## config.mk

```make
export PLATFORM = asap7
export DESIGN_NAME = pwm_symbol_encoder_flat
export DESIGN_NICKNAME = d
export VERILOG_FILES = /design/src/rtl/pwm_symbol_encoder_if.sv /design/src/rtl/pwm_symbol_encoder.sv /design/src/flat_wrapper.sv
export SDC_FILE = /design/constraint.sdc
export NUM_CORES = 1
export LEC_CHECK = 0
export BUFFER_PORTS_ARGS = -buffer_cell BUFx2_ASAP7_75t_R
export CELL_PAD_IN_SITES_DETAIL_PLACEMENT = 1
export CELL_PAD_IN_SITES_GLOBAL_PLACEMENT = 1
export CORE_MARGIN = 1
export CORE_UTILIZATION = 44
export CORNER = BC
export DETAILED_ROUTE_END_ITERATION = 8
export PLACE_DENSITY_LB_ADDON = 0.1
export RECOVER_POWER = 100
export SYNTH_ARGS = -nofsm -noshare
export SYNTH_HDL_FRONTEND = slang
export SYNTH_SLANG_ARGS = --single-unit
```

## constraint.sdc

```tcl
# times in ps, capacitances in fF
create_clock -name clock -period 228 [get_ports clock]
set_clock_uncertainty 15 [all_clocks]
set_input_delay 22.8 -clock clock [delete_from_list [all_inputs] [get_ports clock]]
set_output_delay 22.8 -clock clock [all_outputs]
set_load 0.5 [all_outputs]
```

## src/rtl/pwm_symbol_encoder_if.sv

```systemverilog
// Symbol handshake between a symbol source and the pulse-width encoder.
// The source presents symbol_in/symbol_valid and the encoder answers with symbol_ready.
interface pwm_symbol_encoder_if;
    logic [7:0] symbol_in;
    logic       symbol_valid;
    logic       symbol_ready;

    modport master (
        output symbol_in,
        output symbol_valid,
        input  symbol_ready
    );

    modport slave (
        input  symbol_in,
        input  symbol_valid,
        output symbol_ready
    );
endinterface

```

## src/rtl/pwm_symbol_encoder.sv

```systemverilog
// Pulse-width symbol encoder: each 8-bit symbol becomes symbol+1 HIGH_LEVEL samples
// followed by GAP_LEN LOW_LEVEL samples, advancing only on enable strobes.
module pwm_symbol_encoder #(
    parameter int unsigned                DATA_W     = 16,
    parameter logic signed [DATA_W-1:0]   HIGH_LEVEL = 16'sd1000,
    parameter logic signed [DATA_W-1:0]   LOW_LEVEL  = 16'sd0,
    parameter int unsigned                GAP_LEN    = 4
) (
    input  logic                     clock,
    input  logic                     reset_n,
    input  logic                     enable,
    pwm_symbol_encoder_if.slave      sym,
    output logic signed [DATA_W-1:0] data_out,
    output logic                     busy,
    output logic                     sym_done,
    output logic [15:0]              symbol_count
);

    typedef enum logic [1:0] {
        IDLE  = 2'd0,
        PULSE = 2'd1,
        GAP   = 2'd2
    } state_t;

    state_t     state;
    logic [7:0] pulse_cnt;
    logic [7:0] gap_cnt;
    logic       accept;

    // Ready on the last gap sample too, so a waiting symbol follows with no idle bubble.
    assign sym.symbol_ready = reset_n & enable &
                              ((state == IDLE) | ((state == GAP) & (gap_cnt == 8'd0)));
    assign accept = sym.symbol_valid & sym.symbol_ready;

    always_ff @(posedge clock) begin
        if (!reset_n) begin
            state        <= IDLE;
            pulse_cnt    <= 8'd0;
            gap_cnt      <= 8'd0;
            data_out     <= LOW_LEVEL;
            busy         <= 1'b0;
            sym_done     <= 1'b0;
            symbol_count <= 16'd0;
        end else begin
            sym_done <= 1'b0;
            if (enable) begin
                case (state)
                    IDLE: begin
                        if (accept) begin
                            state     <= PULSE;
                            pulse_cnt <= sym.symbol_in;
                            data_out  <= HIGH_LEVEL;
                            busy      <= 1'b1;
                        end else begin
                            data_out  <= LOW_LEVEL;
                        end
                    end
                    PULSE: begin
                        // pulse_cnt counts down from the symbol, giving symbol+1 high samples.
                        if (pulse_cnt == 8'd0) begin
                            state    <= GAP;
                            gap_cnt  <= 8'(GAP_LEN - 1);
                            data_out <= LOW_LEVEL;
                        end else begin
                            pulse_cnt <= pulse_cnt - 8'd1;
                        end
                    end
                    GAP: begin
                        if (gap_cnt == 8'd0) begin
                            sym_done     <= 1'b1;
                            symbol_count <= symbol_count + 16'd1;
                            if (accept) begin
                                state     <= PULSE;
                                pulse_cnt <= sym.symbol_in;
                                data_out  <= HIGH_LEVEL;
                            end else begin
                                state     <= IDLE;
                                busy      <= 1'b0;
                            end
                        end else begin
                            gap_cnt <= gap_cnt - 8'd1;
                        end
                    end
                    default: begin
                        state    <= IDLE;
                        data_out <= LOW_LEVEL;
                        busy     <= 1'b0;
                    end
                endcase
            end
        end
    end

endmodule

```

## src/flat_wrapper.sv

```systemverilog
// flat-port wrapper written by rule: the top's interface ports become plain ports
module pwm_symbol_encoder_flat 
#(
    parameter int unsigned                DATA_W     = 16,
    parameter logic signed [DATA_W-1:0]   HIGH_LEVEL = 16'sd1000,
    parameter logic signed [DATA_W-1:0]   LOW_LEVEL  = 16'sd0,
    parameter int unsigned                GAP_LEN    = 4
)
  (clock, reset_n, enable, data_out, busy, sym_done, symbol_count, sym_symbol_in, sym_symbol_valid, sym_symbol_ready);
  pwm_symbol_encoder_if sym_i ();
  input  logic clock;
  input  logic reset_n;
  input  logic enable;
  output logic signed [DATA_W-1:0] data_out;
  output logic busy;
  output logic sym_done;
  output logic [15:0] symbol_count;
  input wire logic [$bits(sym_i.symbol_in)-1:0] sym_symbol_in;
  input wire logic [$bits(sym_i.symbol_valid)-1:0] sym_symbol_valid;
  output wire logic [$bits(sym_i.symbol_ready)-1:0] sym_symbol_ready;
  assign sym_i.symbol_in = sym_symbol_in;
  assign sym_i.symbol_valid = sym_symbol_valid;
  assign sym_symbol_ready = sym_i.symbol_ready;
  pwm_symbol_encoder #(.DATA_W(DATA_W), .HIGH_LEVEL(HIGH_LEVEL), .LOW_LEVEL(LOW_LEVEL), .GAP_LEN(GAP_LEN)) u_core (.clock(clock), .reset_n(reset_n), .enable(enable), .sym(sym_i), .data_out(data_out), .busy(busy), .sym_done(sym_done), .symbol_count(symbol_count));
endmodule
```

## asap7_excerpts/config.mk

```make
# Excerpt of asap7/config.mk
# A value set with ?= is a default, which the design's own settings replace.
export DONT_USE_CELLS          = *x1p*_ASAP7* *xp*_ASAP7*
export DONT_USE_CELLS          += SDF* ICG*
export IO_PLACER_H             ?= M4
export IO_PLACER_V             ?= M5
export PLACE_DENSITY ?= 0.60
export MIN_ROUTING_LAYER       ?= M2
export MIN_CLK_ROUTING_LAYER   ?= M4
export MAX_ROUTING_LAYER       ?= M7
```

## asap7_excerpts/tech.lef

```lef
# Excerpt of asap7/lef/asap7_tech_1x_201209.lef
LAYER M1
  TYPE ROUTING ;
  DIRECTION VERTICAL ;
  PITCH 0.036 ;
  WIDTH 0.018 ;
END M1
LAYER M2
  TYPE ROUTING ;
  DIRECTION HORIZONTAL ;
  WIDTH 0.018 ;
  PITCH 0.045 0.036 ;
END M2
LAYER M3
  TYPE ROUTING ;
  DIRECTION VERTICAL ;
  PITCH 0.036 ;
  WIDTH 0.018 ;
END M3
LAYER M4
  TYPE ROUTING ;
  DIRECTION HORIZONTAL ;
  PITCH 0.048 ;
  WIDTH 0.024 ;
END M4
LAYER M5
  TYPE ROUTING ;
  DIRECTION VERTICAL ;
  PITCH 0.048 ;
  WIDTH 0.024 ;
END M5
LAYER M6
  TYPE ROUTING ;
  DIRECTION HORIZONTAL ;
  PITCH 0.064 ;
  WIDTH 0.032 ;
END M6
LAYER M7
  TYPE ROUTING ;
  DIRECTION VERTICAL ;
  PITCH 0.064 ;
  WIDTH 0.032 ;
  TYPE ROUTING ;
  DIRECTION VERTICAL ;
END M7
# Excerpt of asap7/lef/asap7sc7p5t_28_R_1x_220121a.lef
SITE asap7sc7p5t
  CLASS CORE ;
  SIZE 0.054 BY 0.270 ;
END asap7sc7p5t
```

## asap7_excerpts/setRC.tcl

```tcl
# Excerpt of asap7/setRC.tcl
# Resistance in kohm and capacitance in fF, per um of wire. Final timing uses extracted values instead.
set_layer_rc -layer M2 -resistance 4.62311E-02 -capacitance 1.84542E-01
set_layer_rc -layer M3 -resistance 3.63251E-02 -capacitance 1.53955E-01
set_layer_rc -layer M4 -resistance 2.03083E-02 -capacitance 1.89434E-01
set_layer_rc -layer M5 -resistance 1.93005E-02 -capacitance 1.71593E-01
set_layer_rc -layer M6 -resistance 1.18619E-02 -capacitance 1.76146E-01
set_layer_rc -layer M7 -resistance 1.25311E-02 -capacitance 1.47030E-01
set_wire_rc -signal -resistance 3.23151E-02 -capacitance 1.73323E-01
set_wire_rc -clock -resistance 5.13971E-02 -capacitance 1.44549E-01
```

## asap7_excerpts/cells.lib

```liberty
/* Parts of the Liberty data used for synthesis and timing (excerpt, values as in the source). It
   holds, for a selection of cell families, the type with the most instances after synthesis (run
   1). It also covers part of the worst setup path after layout (run 1). Some of that path's arcs
   have their delay table, with only the index points near the path's slews and loads. Of an arc's
   conditions, only those that set its delay on the path are kept. Units and nominal conditions, the
   same in each file, are given once. Everything else is left out. */
/* asap7/lib/NLDM/asap7sc7p5t_AO_RVT_FF_nldm_211120.lib.gz */
library (asap7sc7p5t_AO_RVT_FF_nldm_211120) {
  delay_model : table_lookup;
  capacitive_load_unit (1,ff);
  leakage_power_unit : "1pW";
  time_unit : "1ps";
  voltage_unit : "1V";
  nom_temperature : 0;
  nom_voltage : 0.77;
  operating_conditions (PVT_0P77V_0C) {
    process : 1;
    temperature : 0;
    voltage : 0.77;
  }
  lu_table_template (delay_template_7x7_x1) {
    variable_1 : input_net_transition;
    variable_2 : total_output_net_capacitance;
  }
  cell (AO21x1_ASAP7_75t_R) {
    area : 0.08748;
    pin (Y) {
      direction : output;
      function : "(A1 * A2) + (B)";
      max_capacitance : 46.08;
      timing () {
        related_pin : "A2";
        timing_sense : positive_unate;
        timing_type : combinational;
        cell_rise (delay_template_7x7_x1) {
          index_1 ("10, 20, 40, 80");
          index_2 ("0.72, 1.44, 2.88");
          values ( \
            "13.773, 16.0403, 20.1113", \
            "15.9433, 18.2661, 22.3658", \
            "18.6427, 20.9522, 25.113", \
            "22.2918, 24.644, 28.7704" \
          );
        }
      }
    }
    pin (A1) {
      direction : input;
      capacitance : 0.620008;
      rise_capacitance : 0.620008;
      fall_capacitance : 0.611597;
    }
    pin (A2) {
      direction : input;
      capacitance : 0.634173;
      rise_capacitance : 0.634173;
      fall_capacitance : 0.634001;
    }
    pin (B) {
      direction : input;
      capacitance : 0.634463;
      rise_capacitance : 0.626818;
      fall_capacitance : 0.634463;
    }
  }
  cell (AO22x1_ASAP7_75t_R) {
    area : 0.13122;
    pin (Y) {
      direction : output;
      function : "(A1 * A2) + (B1 * B2)";
      max_capacitance : 46.08;
      timing () {
        related_pin : "B2";
        timing_sense : positive_unate;
        timing_type : combinational;
        when : "(!A1 * A2 * B1)";
        cell_rise (delay_template_7x7_x1) {
          index_1 ("20, 40");
          index_2 ("5.76, 11.52");
          values ( \
            "33.9265, 49.1607", \
            "37.8086, 53.0682" \
          );
        }
      }
    }
    pin (A1) {
      direction : input;
      capacitance : 0.415121;
      rise_capacitance : 0.415121;
      fall_capacitance : 0.414887;
    }
    pin (A2) {
      direction : input;
      capacitance : 0.451093;
      rise_capacitance : 0.445555;
      fall_capacitance : 0.451093;
    }
    pin (B1) {
      direction : input;
      capacitance : 0.439486;
      rise_capacitance : 0.439486;
      fall_capacitance : 0.434294;
    }
    pin (B2) {
      direction : input;
      capacitance : 0.466129;
      rise_capacitance : 0.466129;
      fall_capacitance : 0.465552;
    }
  }
  cell (AO32x1_ASAP7_75t_R) {
    area : 0.11664;
    pin (Y) {
      direction : output;
      function : "(A1 * A2 * A3) + (B1 * B2)";
      max_capacitance : 46.08;
      timing () {
        related_pin : "A2";
        timing_sense : positive_unate;
        timing_type : combinational;
        when : "(A1 * A3 * !B1 * !B2)";
        cell_rise (delay_template_7x7_x1) {
          index_1 ("10, 20, 40, 80");
          index_2 ("0.72, 1.44");
          values ( \
            "17.8329, 20.3579", \
            "19.8181, 22.3486", \
            "22.7385, 25.3188", \
            "26.8593, 29.4885" \
          );
        }
      }
    }
    pin (A1) {
      direction : input;
      capacitance : 0.555933;
      rise_capacitance : 0.551033;
      fall_capacitance : 0.555933;
    }
    pin (A2) {
      direction : input;
      capacitance : 0.469737;
      rise_capacitance : 0.469737;
      fall_capacitance : 0.466388;
    }
    pin (A3) {
      direction : input;
      capacitance : 0.517448;
      rise_capacitance : 0.517448;
      fall_capacitance : 0.513832;
    }
    pin (B1) {
      direction : input;
      capacitance : 0.485909;
      rise_capacitance : 0.485159;
      fall_capacitance : 0.485909;
    }
    pin (B2) {
      direction : input;
      capacitance : 0.443089;
      rise_capacitance : 0.443089;
      fall_capacitance : 0.437955;
    }
  }
}
/* asap7/lib/NLDM/asap7sc7p5t_INVBUF_RVT_FF_nldm_220122.lib.gz */
library (asap7sc7p5t_INVBUF_RVT_FF_nldm_211120) {
  cell (BUFx2_ASAP7_75t_R) {
    area : 0.0729;
    leakage_power () {
      value : 86.9786;
    }
    pin (Y) {
      direction : output;
      function : "A";
      max_capacitance : 92.16;
    }
    pin (A) {
      direction : input;
      capacitance : 0.577042;
      rise_capacitance : 0.577042;
      fall_capacitance : 0.576706;
    }
  }
  cell (INVx1_ASAP7_75t_R) {
    area : 0.04374;
    leakage_power () {
      value : 32.6162;
    }
    pin (Y) {
      direction : output;
      function : "!A";
      max_capacitance : 46.08;
    }
    pin (A) {
      direction : input;
      capacitance : 0.683716;
      rise_capacitance : 0.683678;
      fall_capacitance : 0.683716;
    }
  }
}
/* asap7/lib/NLDM/asap7sc7p5t_SIMPLE_RVT_FF_nldm_211120.lib.gz */
library (asap7sc7p5t_SIMPLE_RVT_FF_nldm_250407) {
  lu_table_template (delay_template_7x7) {
    variable_1 : input_net_transition;
    variable_2 : total_output_net_capacitance;
  }
  cell (AND3x2_ASAP7_75t_R) {
    area : 0.10206;
    pin (Y) {
      direction : output;
      function : "(A * B * C)";
      max_capacitance : 92.16;
      timing () {
        related_pin : "C";
        timing_sense : positive_unate;
        timing_type : combinational;
        cell_rise (delay_template_7x7) {
          index_1 ("20, 40, 80, 160");
          index_2 ("2.88, 5.76, 11.52");
          values ( \
            "25.763, 30.6164, 39.0352", \
            "27.8319, 32.7705, 41.267", \
            "31.0326, 36.036, 44.6269", \
            "35.8158, 40.9738, 49.7267" \
          );
        }
      }
    }
    pin (A) {
      direction : input;
      capacitance : 0.654126;
      rise_capacitance : 0.653265;
      fall_capacitance : 0.654126;
    }
    pin (B) {
      direction : input;
      capacitance : 0.612335;
      rise_capacitance : 0.612335;
      fall_capacitance : 0.60135;
    }
    pin (C) {
      direction : input;
      capacitance : 0.645518;
      rise_capacitance : 0.645518;
      fall_capacitance : 0.633676;
    }
  }
  cell (AND5x2_ASAP7_75t_R) {
    area : 0.2916;
    pin (Y) {
      direction : output;
      function : "(A * B * C * D * E)";
      max_capacitance : 368.64;
      timing () {
        related_pin : "D";
        timing_sense : positive_unate;
        timing_type : combinational;
        cell_rise (delay_template_7x7) {
          index_1 ("20, 40, 80");
          index_2 ("5.76, 11.52");
          values ( \
            "38.3119, 47.3859", \
            "40.7251, 49.857", \
            "43.8366, 53.1216" \
          );
        }
      }
    }
    pin (A) {
      direction : input;
      capacitance : 1.08663;
      rise_capacitance : 1.08328;
      fall_capacitance : 1.08663;
    }
    pin (B) {
      direction : input;
      capacitance : 1.0386;
      rise_capacitance : 1.0386;
      fall_capacitance : 1.00759;
    }
    pin (C) {
      direction : input;
      capacitance : 1.07039;
      rise_capacitance : 1.07039;
      fall_capacitance : 1.03911;
    }
    pin (D) {
      direction : input;
      capacitance : 1.03709;
      rise_capacitance : 1.03709;
      fall_capacitance : 1.00225;
    }
    pin (E) {
      direction : input;
      capacitance : 1.02537;
      rise_capacitance : 1.02537;
      fall_capacitance : 0.990492;
    }
  }
}
/* asap7/lib/NLDM/asap7sc7p5t_SEQ_RVT_FF_nldm_220123.lib */
library (asap7sc7p5t_SEQ_RVT_FF_nldm_220123) {
  lu_table_template (delay_template_7x7) {
    variable_1 : input_net_transition;
    variable_2 : total_output_net_capacitance;
  }
  cell (DFFHQNx1_ASAP7_75t_R) {
    area : 0.2916;
    leakage_power () {
      value : 150.698;
    }
    pin (QN) {
      direction : output;
      function : "IQN";
      max_capacitance : 46.08;
      timing () {
        related_pin : "CLK";
        timing_sense : non_unate;
        timing_type : rising_edge;
        cell_rise (delay_template_7x7) {
          index_1 ("20, 40, 80");
          index_2 ("1.44, 2.88");
          values ( \
            "41.225, 46.6707", \
            "44.9369, 50.3807", \
            "49.7606, 55.2055" \
          );
        }
      }
    }
    pin (CLK) {
      direction : input;
      capacitance : 0.52201;
      rise_capacitance : 0.517449;
      fall_capacitance : 0.52201;
    }
    pin (D) {
      direction : input;
      capacitance : 0.62135;
      rise_capacitance : 0.62135;
      fall_capacitance : 0.619256;
    }
    ff (IQN,IQNN) {
      clocked_on : "CLK";
      next_state : "!D";
    }
  }
}
```

[Cells and area after synthesis (run 1), for the excerpt's cell types]
Cells by type
  DFFHQNx1: count 37, area of all instances 10.789 um2
  INVx1: count 28, area of all instances 1.225 um2
  BUFx2: count 22, area of all instances 1.604 um2
  AO32x1: count 9, area of all instances 1.050 um2
  AO21x1: count 9, area of all instances 0.787 um2
  AND3x2: count 3, area of all instances 0.306 um2
  AND5x2: count 2, area of all instances 0.583 um2
  AO22x1: count 1, area of all instances 0.131 um2
  other types (28): count 143, area of all instances 15.265 um2
  all cells: count 254, area of all instances 31.741 um2

[Slew, load and delay along the final worst setup path (run 1)]
Extracted parasitics: loads include the wires, and delays are computed at the effective capacitance, not at the whole load.
Launch
  path kind: flip-flop to flip-flop
  clock arrival at the launching flip-flop: 39.8 ps
Arcs
  DFFHQNx1: pins CLK->QN, transitions rise->rise, input wire delay 0.0 ps, input transition 26.8 ps, load 1.96 fF, cell delay 44.4 ps, output arrival 84.1 ps
  AND5x2: pins D->Y, transitions rise->rise, input wire delay 0.2 ps, input transition 20.6 ps, load 5.56 fF, cell delay 37.9 ps, output arrival 122.2 ps
  AO21x1: pins A2->Y, transitions rise->rise, input wire delay 0.3 ps, input transition 24.6 ps, load 2.84 fF, cell delay 22.7 ps, output arrival 145.2 ps
  AO22x1: pins B2->Y, transitions rise->rise, input wire delay 0.4 ps, input transition 20.8 ps, load 6.35 fF, cell delay 35.1 ps, output arrival 180.6 ps
  AND3x2: pins C->Y, transitions rise->rise, input wire delay 1.4 ps, input transition 43.2 ps, load 6.23 fF, cell delay 33.1 ps, output arrival 215.1 ps
  AO32x1: pins A2->Y, transitions rise->rise, input wire delay 1.7 ps, input transition 26.5 ps, load 0.76 fF, cell delay 20.9 ps, output arrival 237.7 ps
At the end point
  arrival time: 237.8 ps
  data required time: 245.7 ps
  slack: 7.9 ps

==> reports/qor.txt, run 1 <==
=================================================================================================================
Status ............................................................................................. finished clean
Data arrival time at the worst-slack endpoint ......................................................       238 ps
Largest net degree at the start of global routing ..................................................           26
Floorplan die width ................................................................................     10.49 um
DRC violations left ................................................................................            0
Most common cell in the netlist .................................................................... DFFHQNx1_ASAP7_75t_R
Wire length after detailed routing .................................................................       664 um
Top-area cell type share of the netlist area .......................................................       0.3399
Net count of the finished layout ...................................................................          314
Mapped Avg Cell Area ............................................................................... 0.1250 sq um
Post-CTS setup repair buffer count .................................................................            0
Nature of the critical path startpoint .............................................................     register
Overflow left after global routing .................................................................            0
Number of cells on the worst reg-to-reg path .......................................................            5
Final Hold Vio Count ...............................................................................            0
MaxCap Viol Count ..................................................................................            0
Share of post-route cells with drive strength above 1 ..............................................       0.4026
Static Leak ........................................................................................     23.49 nW
Arithmetic-cell share of the synthesized area counting full adders, half adders and majority gates .            0
Per-cell via count in the routed design ............................................................        6.866
Number of distinct standard cells referenced by the synthesized netlist ............................           36
Placement row count ................................................................................           31
Core Footprint .....................................................................................  70.51 sq um
Height of the die ..................................................................................     10.49 um
Post-detailed-placement cell area ..................................................................  35.72 sq um
Fraction of M3 tracks used by global routing .......................................................       0.1330
Yosys reg bits .....................................................................................           37
Last element of the critical path .................................................................. u_core.pulse_cnt[6]
Wire length of the first global-routing pass .......................................................      1059 um
Post-layout minimum cycle time .....................................................................     220.1 ps
Top achievable clock speed .........................................................................     4544 MHz
Post-synthesis share of cell area spent on and, or, nand and nor gates .............................       0.2963
Number of clock sinks ..............................................................................           37
GR Util M2 .........................................................................................       0.1797
Count of vias placed by the detailed router ........................................................        2,506
Worst ir drop on vdd ...............................................................................      2485 uV
CTS tree ...........................................................................................         done
Top fanout value on the critical path ..............................................................            8
CP Launch Point .................................................................................... u_core.gap_cnt[5]
CP max stage cell .................................................................................. DFFHQNx1_ASAP7_75t_R
Filler cell count ..................................................................................          540
Crit path kind ..................................................................................... register to register
Most frequent cells after synthesis ................................................................ DFFHQNx1_ASAP7_75t_R (37), INVx1_ASAP7_75t_R (28), BUFx2_ASAP7_75t_R (22)
Reg2reg start ...................................................................................... u_core.gap_cnt[5]
Routed length per instance .........................................................................     1.819 um
Post-cts gate resize count .........................................................................            0
Fraction of synthesized cell area in xor and xnor cells ............................................      0.04042
Global-route layer with the greatest usage .........................................................           M2
Post-synth top flop ................................................................................ DFFHQNx1_ASAP7_75t_R
Combinational family with the most area after synthesis ............................................ simple AND/OR/NAND/NOR gates
Cells after Synth ..................................................................................          254
Clock tree buffer depth ............................................................................            2
Post-route setup TNS ...............................................................................         0 ps
Antenna Cells ......................................................................................            0
P per Cell Area .................................................................................... 13,460 nW/um^2
Global placement routability congestion ............................................................       0.5362
CP Data Required Time ..............................................................................       246 ps
Yosys warning total ................................................................................            1
Worst slew pin tran ................................................................................     89.95 ps
Half-perimeter wire length of the detailed placement result ........................................     481.9 um
Final Setup Violations .............................................................................            0
Hold bufs inserted after CTS .......................................................................            8
Ranking of synthesized cells by area ............................................................... DFFHQNx1_ASAP7_75t_R (34%), BUFx2_ASAP7_75t_R (5.1%), OA21x2_ASAP7_75t_R (4.5%), AND3x1_ASAP7_75t_R (4.1%), XNOR2x2_ASAP7_75t_R (4.0%)
I/O pin count ......................................................................................           47
Post-synthesis async set-or-reset flop share .......................................................            0
Post-synthesis compound-gate area fraction .........................................................       0.2164
Clock buffers created by TritonCTS .................................................................            5
Share of the clock period used by the worst path after layout ......................................       0.9652
Overall routing resource usage .....................................................................      0.07348
Setup repair after global routing missed its margin ................................................        false
Clock edge transition at the registers on the reported setup and hold paths ........................        29 ps
Clock latency on the worst-skew pair ...............................................................        40 ps
Via count of the first global-routing pass .........................................................        2,270
Length of the first detailed-routing pass in iterations ............................................            4
Slew Limit Headroom ................................................................................       0.7189
H-tree depth .......................................................................................            2
Clk root buf ....................................................................................... BUFx2_ASAP7_75t_R
M4 track demand over resource in global routing ....................................................      0.01763
Register area share after synthesis ................................................................       0.3399
Library cell occupying the most area in the post-synthesis netlist ................................. DFFHQNx1_ASAP7_75t_R
Area grow syn2layout ...............................................................................       15.71%
Die Outline Area ...................................................................................  110.1 sq um
Final Max Slew Viols ...............................................................................            0
Antenna Violating Nets Remaining ...................................................................            0
HP Class ........................................................................................... primary input to register
Type of element capturing the critical path ........................................................     register
Largest incremental delay on the critical path .....................................................        44 ps
Reg-to-reg critical path endpoint .................................................................. u_core.pulse_cnt[6]
Total standard cell area after synthesis ...........................................................  31.74 sq um
Buffers on Ports ...................................................................................           36
Initial DRC Count ..................................................................................           49
Reg-to-reg slack, setup ............................................................................         8 ps
Starting density of the core .......................................................................       0.4502
Post-route cell area ...............................................................................  36.73 sq um
List of cells traversed by the critical path ....................................................... AND5x2 > AO21x1 > AO22x1 > AND3x2 > AO32x1
=================================================================================================================
==> layout make-up <==
type                       instances  area, sq um  share of cell area
tie                               10       0.4374             0.01191
clock buffer                       6       0.5978             0.01628
tap                               62        1.808             0.04923
multi-input combinational        161        17.26              0.4700
sequential                        37        10.79              0.2938
inverter                          29        1.283             0.03493
clock inverter                     2       0.1458            0.003970
timing repair buffer              58        4.403              0.1199
==> worst min path at each step <==
stage / slack [ps] / endpoint / cells after the start / startpoint
after global routing: 3 / u_core.symbol_count[14] / 3 / reset_n
after floorplan: 20 / u_core.gap_cnt[7] / 1 / u_core.gap_cnt[7]
final: 3 / u_core.symbol_count[14] / 3 / reset_n
after detailed placement: 22 / u_core.gap_cnt[7] / 1 / u_core.gap_cnt[7]
after global placement: 22 / u_core.gap_cnt[7] / 1 / u_core.gap_cnt[7]
after CTS: 3 / u_core.symbol_count[14] / 3 / reset_n
==> stage by stage <==
stage / utilization / power [W] / cells / hold slack [ps] / setup slack (ps)
2_1_floorplan: - / 0.0003358 / 263 / 20.16 / 14.40
4_1_cts: 0.5254 / 0.0004966 / 365 / 2.940 / 7.584
3_5_place_dp: 0.5066 / 0.0003453 / 349 / 22.40 / 18.52
6_report: 0.5209 / 0.0004942 / 365 / 3.021 / 7.931
3_3_place_gp: 0.5066 / 0.0003451 / 349 / 21.74 / 20.21
5_1_grt: 0.5209 / 0.0005070 / 365 / 2.817 / 2.098
==> cells in the final DEF, fill, tap and decap left out, types with 10 or more instances in the layout <==
master / n
BUFx2_ASAP7_75t_R: 51
DFFHQNx1_ASAP7_75t_R: 37
INVx1_ASAP7_75t_R: 28
AND3x1_ASAP7_75t_R: 15
AND2x2_ASAP7_75t_R: 14
OA21x2_ASAP7_75t_R: 14
NAND2x1_ASAP7_75t_R: 13
NOR2x1_ASAP7_75t_R: 13
BUFx3_ASAP7_75t_R: 12
AND4x1_ASAP7_75t_R: 10
OR3x1_ASAP7_75t_R: 10
TIELOx1_ASAP7_75t_R: 10
==> cell families after synthesis <==
group / Yosys count
AO/OA/AOI/OAI: 58
XOR/XNOR: 8
buffers and inverters: 55
flip-flops: 37
other: 1
AND/OR/NAND/NOR: 95
==> metal layers <==
layer,up-vias,wire length [um]
M1,966,-
M2,1380,289
M3,126,292
M4,34,54
M5,0,26
M6,0,0
M7,-,0
==> power breakdown <==
group          total (W)  switching (W)  leakage [nW]  internal, W
combinational  0.0000823      0.0000447          16.9    0.0000376
clock           0.000156      0.0000920         0.544    0.0000644
sequential      0.000255     0.00000444          6.09     0.000251
==> worst max-delay path, delay by kind of cell (launching register included) <==
family             cells  cell delay [ps]
AOI/OAI and AO/OA      3               79
and+or+nand+nor        2               71
DFF                    1               44
==> state kept, by name, summed over array words and instances (netlist names) <==
name and flops:
u_core.symbol_count 16, u_core.gap_cnt 8, u_core.pulse_cnt 8, u_core.state 2, u_core.busy 1, u_core.data_out 1, u_core.sym_done 1
No activity file was read; power rests on OpenSTA's default activity.
==> run 2, diff against run 1 <==
- ABC_AREA: not set -> 1
==> reports/qor.txt, run 2 <==
=================================================================================================================
Status ............................................................................................. finished clean   unchanged
Worst ir drop on vdd ...............................................................................      4958 uV   was 2485 uV
Number of clock sinks ..............................................................................           37   unchanged
Static Leak ........................................................................................     27.72 nW   was 23.49 nW
Clock tree buffer depth ............................................................................            2   unchanged
Setup repair after global routing missed its margin ................................................        false   unchanged
Antenna Cells ......................................................................................            0   unchanged
Clk root buf ....................................................................................... BUFx2_ASAP7_75t_R   unchanged
Length of the first detailed-routing pass in iterations ............................................            3   was 4
Most common cell in the netlist .................................................................... NOR2x1_ASAP7_75t_R   was DFFHQNx1_ASAP7_75t_R
Most frequent cells after synthesis ................................................................ NOR2x1_ASAP7_75t_R (42), INVx1_ASAP7_75t_R (38), DFFHQNx1_ASAP7_75t_R (37)   was DFFHQNx1_ASAP7_75t_R (37), INVx1_ASAP7_75t_R (28), BUFx2_ASAP7_75t_R (22)
Count of vias placed by the detailed router ........................................................        2,575   was 2,506
Clock edge transition at the registers on the reported setup and hold paths ........................        27 ps   was 29 ps
H-tree depth .......................................................................................            2   unchanged
Yosys reg bits .....................................................................................           37   unchanged
Wire length after detailed routing .................................................................       706 um   was 664 um
Top fanout value on the critical path ..............................................................            7   was 8
Final Hold Slack ...................................................................................     2.159 ps   was 3.021 ps
Largest register by flop count ..................................................................... u_core.symbol_count   unchanged
Nature of the critical path startpoint .............................................................     register   unchanged
Largest net degree at the start of global routing ..................................................           18   was 26
Register area share after synthesis ................................................................       0.2990   was 0.3399
Total standard cell area after synthesis ...........................................................  36.09 sq um   was 31.74 sq um
Worst slew pin tran ................................................................................     51.52 ps   was 89.95 ps
Yosys warning total ................................................................................            1   unchanged
Area grow syn2layout ...............................................................................       20.24%   was 15.71%
Global placement routability congestion ............................................................       0.5332   was 0.5362
Most used cells in the layout excluding fill and tap cells ......................................... BUFx2_ASAP7_75t_R (51), NOR2x1_ASAP7_75t_R (42), INVx1_ASAP7_75t_R (39)   was BUFx2_ASAP7_75t_R (51), DFFHQNx1_ASAP7_75t_R (37), INVx1_ASAP7_75t_R (28)
Height of the die ..................................................................................     11.06 um   was 10.49 um
Share of the clock period used by the worst path after layout ......................................       0.9592   was 0.9652
Floorplan die width ................................................................................     11.06 um   was 10.49 um
Via count of the first global-routing pass .........................................................        2,626   was 2,270
Number of distinct standard cells referenced by the synthesized netlist ............................           29   was 36
Initial DRC Count ..................................................................................           41   was 49
Slew Limit Headroom ................................................................................       0.8390   was 0.7189
Overflow left after global routing .................................................................            0   unchanged
Final Max Slew Viols ...............................................................................            0   unchanged
Routed length per instance .........................................................................     1.616 um   was 1.819 um
Per-cell via count in the routed design ............................................................        5.892   was 6.866
Post-cts gate resize count .........................................................................            0   unchanged
Placement row count ................................................................................           33   was 31
Net count of the finished layout ...................................................................          382   was 314
Wire length of the first global-routing pass .......................................................      1163 um   was 1059 um
Half-perimeter wire length of the detailed placement result ........................................     545.9 um   was 481.9 um
Biggest registers after layout ..................................................................... u_core.symbol_count (16), u_core.gap_cnt (8), u_core.pulse_cnt (8)   unchanged
Mapped Avg Cell Area ............................................................................... 0.1187 sq um   was 0.1250 sq um
Post-synthesis share of cell area spent on and, or, nand and nor gates .............................       0.3107   was 0.2963
Post-synth top flop ................................................................................ DFFHQNx1_ASAP7_75t_R   unchanged
MaxCap Viol Count ..................................................................................            0   unchanged
Fraction of synthesized cell area in xor and xnor cells ............................................      0.01778   was 0.04042
I/O pin count ......................................................................................           47   unchanged
Worst Setup Slack post-DPL .........................................................................     7.452 ps   was 18.52 ps
Data arrival time at the worst-slack endpoint ......................................................       237 ps   was 238 ps
CP Data Required Time ..............................................................................       246 ps   about the same
Share of post-route cells with drive strength above 1 ..............................................       0.3612   was 0.4026
HP Class ........................................................................................... primary input to register   unchanged
Crit path kind ..................................................................................... register to register   unchanged
Post-synthesis async set-or-reset flop share .......................................................            0   unchanged
Post-route setup TNS ...............................................................................         0 ps   unchanged
Post-synthesis compound-gate area fraction .........................................................       0.2727   was 0.2164
DRC violations left ................................................................................            0   unchanged
Core Footprint .....................................................................................  80.35 sq um   was 70.51 sq um
Final Hold Vio Count ...............................................................................            0   unchanged
Ranking of synthesized cells by area ............................................................... DFFHQNx1_ASAP7_75t_R (30%), NOR2x1_ASAP7_75t_R (10%), AOI21x1_ASAP7_75t_R (8.4%), AO21x1_ASAP7_75t_R (7.0%), INVx1_ASAP7_75t_R (4.6%)   was DFFHQNx1_ASAP7_75t_R (34%), BUFx2_ASAP7_75t_R (5.1%), OA21x2_ASAP7_75t_R (4.5%), AND3x1_ASAP7_75t_R (4.1%), XNOR2x2_ASAP7_75t_R (4.0%)
Die Outline Area ...................................................................................  122.2 sq um   was 110.1 sq um
Overall routing resource usage .....................................................................      0.07401   was 0.07348
Buffers on Ports ...................................................................................           36   unchanged
P per Cell Area .................................................................................... 13,540 nW/um^2   was 13,460 nW/um^2
Combinational family with the most area after synthesis ............................................ simple AND/OR/NAND/NOR gates   unchanged
Type of element capturing the critical path ........................................................     register   unchanged
Most common cell after layout, fill and taps aside ................................................. BUFx2_ASAP7_75t_R   unchanged
Starting density of the core .......................................................................       0.4491   was 0.4502
Antenna Violating Nets Remaining ...................................................................            0   unchanged
Clock buffers created by TritonCTS .................................................................            5   unchanged
Clock latency on the worst-skew pair ...............................................................        41 ps   was 40 ps
Cells after Synth ..................................................................................          304   was 254
Final Setup Violations .............................................................................            0   unchanged
Arithmetic-cell share of the synthesized area counting full adders, half adders and majority gates .            0   unchanged
Top achievable clock speed .........................................................................     4572 MHz   was 4544 MHz
Library cell occupying the most area in the post-synthesis netlist ................................. DFFHQNx1_ASAP7_75t_R   unchanged
Max FFs per register ...............................................................................           16   unchanged
Final worst setup slack ............................................................................     9.296 ps   was 7.931 ps
CTS tree ...........................................................................................         done   unchanged
Top-area cell type share of the netlist area .......................................................       0.2990   was 0.3399
Post-layout minimum cycle time .....................................................................     218.7 ps   was 220.1 ps
=================================================================================================================
-- run 2: power by group --
part	internal [W]	leakage (nW)	switching, W
clock network	0.000101	0.810	0.0000918
logic	0.0000565	20.7	0.0000780
registers	0.000254	6.17	0.00000644
total	0.000411	27.7	0.000176
-- run 2: timing repair --
action / CTS / global route
setup buffers: 0 / 5
hold buffers: 7 / 0
endpoints found under the setup margin: 0 / 6
endpoints found under the hold margin: 7 / 0
-- run 2: path summary, 6_finish.rpt --
check              startpoint                     end  slack (ps)  cells after the start
max           u_core.state[1]  u_core.symbol_count[7]           9                      7
min          sym_symbol_in[2]     u_core.pulse_cnt[2]           2                      4
max reg2reg   u_core.state[1]  u_core.symbol_count[7]           9                      7
min reg2reg       u_core.busy             u_core.busy          31                      3
-- run 2: kinds of logic after synthesis --
| logic type | count (synthesis) |
|---|---|
| compound gates | 92 |
| simple gates | 107 |
| other cells | 1 |
| xor+xnor | 4 |
| flops | 37 |
| buf+inv | 63 |
-- run 2: routing by layer --
layer | vias up | wire [um] | track usage
M7 | - | 0 | 0
M6 | 0 | 0 | 0
M5 | 0 | 26 | 0.02662
M4 | 33 | 39 | 0.02398
M3 | 73 | 352 | 0.1529
M2 | 1369 | 287 | 0.1563
M1 | 1100 | - | -
-- run 2: worst max-delay path, stage by stage, from the launching register on --
cell                  delay (ps)
DFFHQNx2_ASAP7_75t_R          51
INVx4_ASAP7_75t_R             10
NAND2x2_ASAP7_75t_R           10
INVx1_ASAP7_75t_R             19
AND4x1_ASAP7_75t_R            39
BUFx2_ASAP7_75t_R             32
AO21x1_ASAP7_75t_R            16
AND3x1_ASAP7_75t_R            17
-- run 2: metrics by stage --
step	utilization	area (sq um)	total power [W]	cells
2_1_floorplan	-	36.51	0.0003760	313
3_3_place_gp	0.5155	41.42	0.0003995	416
3_5_place_dp	0.5155	41.42	0.0004005	416
4_1_cts	0.5342	42.92	0.0005903	431
5_1_grt	0.5400	43.39	0.0006066	437
6_report	0.5400	43.39	0.0005876	437
-- run 2: area by class of cell --
type / instances / area [sq um]
timing repair buffer: 69 / 5.365
clock buffer: 7 / 0.9185
clock inverter: 1 / 0.07290
inverter: 43 / 2.070
tie: 10 / 0.4374
multi-input combinational: 204 / 21.78
tap: 66 / 1.925
sequential: 37 / 10.82
fill: 624 / 36.96
==> run 3, diff against run 2 <==
- MAX_ROUTING_LAYER: not set -> M5
==> reports/qor.txt, run 3 (synthesis results as in run 2) <==
==========================================================================================
Top fanout value on the critical path .......................................            6   was 7
MaxCap Viol Count ...........................................................            0   unchanged
Worst Hold Path Cells .......................................................            4   unchanged
Most used cells in the layout excluding fill and tap cells .................. BUFx2_ASAP7_75t_R (50), NOR2x1_ASAP7_75t_R (42), INVx1_ASAP7_75t_R (38)   was BUFx2_ASAP7_75t_R (51), NOR2x1_ASAP7_75t_R (42), INVx1_ASAP7_75t_R (39)
DRC violations left .........................................................            0   unchanged
Clock latency on the worst-skew pair ........................................        40 ps   was 41 ps
Reg-to-reg critical path endpoint ........................................... u_core.pulse_cnt[5]   was u_core.symbol_count[7]
Data arrival time at the worst-slack endpoint ...............................       181 ps   was 237 ps
Crit path kind .............................................................. register to output pin   was register to register
Antenna Cells ...............................................................            0   unchanged
Register area ...............................................................  10.82 sq um   unchanged
Top achievable clock speed ..................................................     4574 MHz   was 4572 MHz
Global-route layer with the greatest usage ..................................           M2   unchanged
Wire length after detailed routing ..........................................       689 um   was 706 um
HP Class .................................................................... primary input to register   unchanged
Total power .................................................................  0.0005407 W   was 0.0005876 W
Final Setup Violations ......................................................            0   unchanged
Status ...................................................................... finished clean   unchanged
Overflow left after global routing ..........................................            0   unchanged
Net count of the finished layout ............................................          376   was 382
M4 track demand over resource in global routing .............................      0.02300   was 0.02398
Largest net degree at the start of global routing ...........................           18   unchanged
Buffers on Ports ............................................................           36   unchanged
Height of the die ...........................................................     11.06 um   unchanged
Clock edge transition at the registers on the reported setup and hold paths .        27 ps   about the same
Final Hold Vio Count ........................................................            0   unchanged
Post-route setup TNS ........................................................         0 ps   unchanged
CTS tree ....................................................................         done   unchanged
Share of the clock period used by the worst path after layout ...............       0.9589   was 0.9592
Via count of the first global-routing pass ..................................        2,627   was 2,626
Wire length of the first global-routing pass ................................      1147 um   was 1163 um
CP Launch Point ............................................................. u_core.state[0]   was u_core.state[1]
Antenna Violating Nets Remaining ............................................            0   unchanged
Max FFs per register ........................................................           16   unchanged
Reg-to-reg slack, setup .....................................................        11 ps   was 9 ps
I/O pin count ...............................................................           47   unchanged
Largest register by flop count .............................................. u_core.symbol_count   unchanged
Final Hold Slack ............................................................     2.022 ps   was 2.159 ps
P per Cell Area ............................................................. 12,700 nW/um^2   was 13,540 nW/um^2
Clock tree buffer depth .....................................................            2   unchanged
Initial DRC Count ...........................................................           46   was 41
Last element of the critical path ........................................... sym_symbol_ready   was u_core.symbol_count[7]
Overall routing resource usage ..............................................      0.09349   was 0.07401
Most common cell after layout, fill and taps aside .......................... BUFx2_ASAP7_75t_R   unchanged
Filler cell count ...........................................................          633   was 624
Worst ir drop on vdd ........................................................      3274 uV   was 4958 uV
Fraction of M3 tracks used by global routing ................................       0.1476   was 0.1529
Clk root buf ................................................................ BUFx2_ASAP7_75t_R   unchanged
Static Leak .................................................................     26.69 nW   was 27.72 nW
Area grow syn2layout ........................................................       17.98%   was 20.24%
Post-cts gate resize count ..................................................            0   unchanged
Post-layout minimum cycle time ..............................................     218.6 ps   was 218.7 ps
Per-cell via count in the routed design .....................................        5.981   was 5.892
CP Data Required Time .......................................................       190 ps   was 246 ps
Type of element capturing the critical path .................................   output pin   was register
Core Footprint ..............................................................  80.35 sq um   unchanged
Global placement routability congestion .....................................       0.5472   was 0.5332
Area of the multi-input gates ...............................................  21.78 sq um   unchanged
Share of post-route cells with drive strength above 1 .......................       0.3516   was 0.3612
Count of vias placed by the detailed router .................................        2,572   was 2,575
Routed length per instance ..................................................     1.602 um   was 1.616 um
Placement row count .........................................................           33   unchanged
Setup repair after global routing missed its margin .........................        false   unchanged
Half-perimeter wire length of the detailed placement result .................       551 um   was 545.9 um
Reg2reg start ............................................................... u_core.state[0]   was u_core.state[1]
Floorplan die width .........................................................     11.06 um   unchanged
Nature of the critical path startpoint ......................................     register   unchanged
Starting density of the core ................................................       0.4491   unchanged
GR Util M2 ..................................................................       0.1592   was 0.1563
Length of the first detailed-routing pass in iterations .....................            2   was 3
Number of cells on the worst reg-to-reg path ................................            9   was 7
Slew Limit Headroom .........................................................       0.8348   was 0.8390
H-tree depth ................................................................            2   unchanged
Number of clock sinks .......................................................           37   unchanged
Clock buffers created by TritonCTS ..........................................            5   unchanged
Die Outline Area ............................................................  122.2 sq um   unchanged
Biggest registers after layout .............................................. u_core.symbol_count (16), u_core.gap_cnt (8), u_core.pulse_cnt (8)   unchanged
Worst slew pin tran .........................................................     52.86 ps   was 51.52 ps
Final Max Slew Viols ........................................................            0   unchanged
==========================================================================================
[run 3: cell count changes in the layout (fill, tap and decap cells not counted), sizes merged]
| cell | delta |
|---|---|
| BUF | -7 |
[run 3: worst min-delay path by stage]
stage                      start  slack, ps                 endpoint
6_report                 reset_n          2   u_core.symbol_count[3]
2_1_floorplan            reset_n         14  u_core.symbol_count[11]
4_1_cts                  reset_n          1   u_core.symbol_count[3]
5_1_grt                  reset_n          3   u_core.symbol_count[3]
3_3_place_gp   u_core.gap_cnt[7]         23        u_core.gap_cnt[7]
3_5_place_dp   u_core.gap_cnt[7]         24        u_core.gap_cnt[7]
[run 3: routing by layer]
| metal | wire, um | up-vias | share of wire |
|---|---|---|---|
| M6 | 0 | 0 | 0 |
| M5 | 22 | 0 | 0.032 |
| M1 | - | 1087 | - |
| M3 | 334 | 89 | 0.48 |
| M2 | 289 | 1367 | 0.42 |
| M4 | 43 | 29 | 0.062 |
| M7 | 0 | - | 0 |
[run 3: through the flow]
step | setup slack (ps) | cells | utilization | area [sq um]
floorplan | 2.264 | 313 | - | 36.51
global placement | 10.65 | 416 | 0.5155 | 41.42
detailed placement | 7.382 | 416 | 0.5155 | 41.42
CTS | 8.436 | 429 | 0.5293 | 42.53
global route | 1.352 | 430 | 0.5298 | 42.57
finish | 9.379 | 430 | 0.5298 | 42.57
[run 3: critical path, cell delays in order, from the launching register on]
cell	delay [ps]
DFFHQNx2_ASAP7_75t_R	57
NAND2x2_ASAP7_75t_R	24
NOR2x2_ASAP7_75t_R	10
NAND3x1_ASAP7_75t_R	14
AND2x2_ASAP7_75t_R	17
INVx1_ASAP7_75t_R	5
BUFx2_ASAP7_75t_R	13
[run 3: final cells by class]
| type | instances | share of cell area |
|---|---|---|
| tie cells | 10 | 0.01027 |
| repair buffers | 63 | 0.1140 |
| clock buffers | 6 | 0.01404 |
| clock inverters | 1 | 0.001712 |
| multi-input cells | 204 | 0.5116 |
| flip-flops and latches | 37 | 0.2541 |
| well taps | 66 | 0.04521 |
| inverters | 43 | 0.04897 |
[run 3: timing repair]
item | in CTS | in global routing
setup endpoints to repair | 0 | 3
setup buffers | 0 | 0
hold buffers | 6 | 0
hold endpoints to repair | 6 | 0
[run 3: power breakdown]
part	switching, W	internal, W
registers	0.00000648	0.000254
clock network	0.0000864	0.0000618
logic	0.0000773	0.0000547
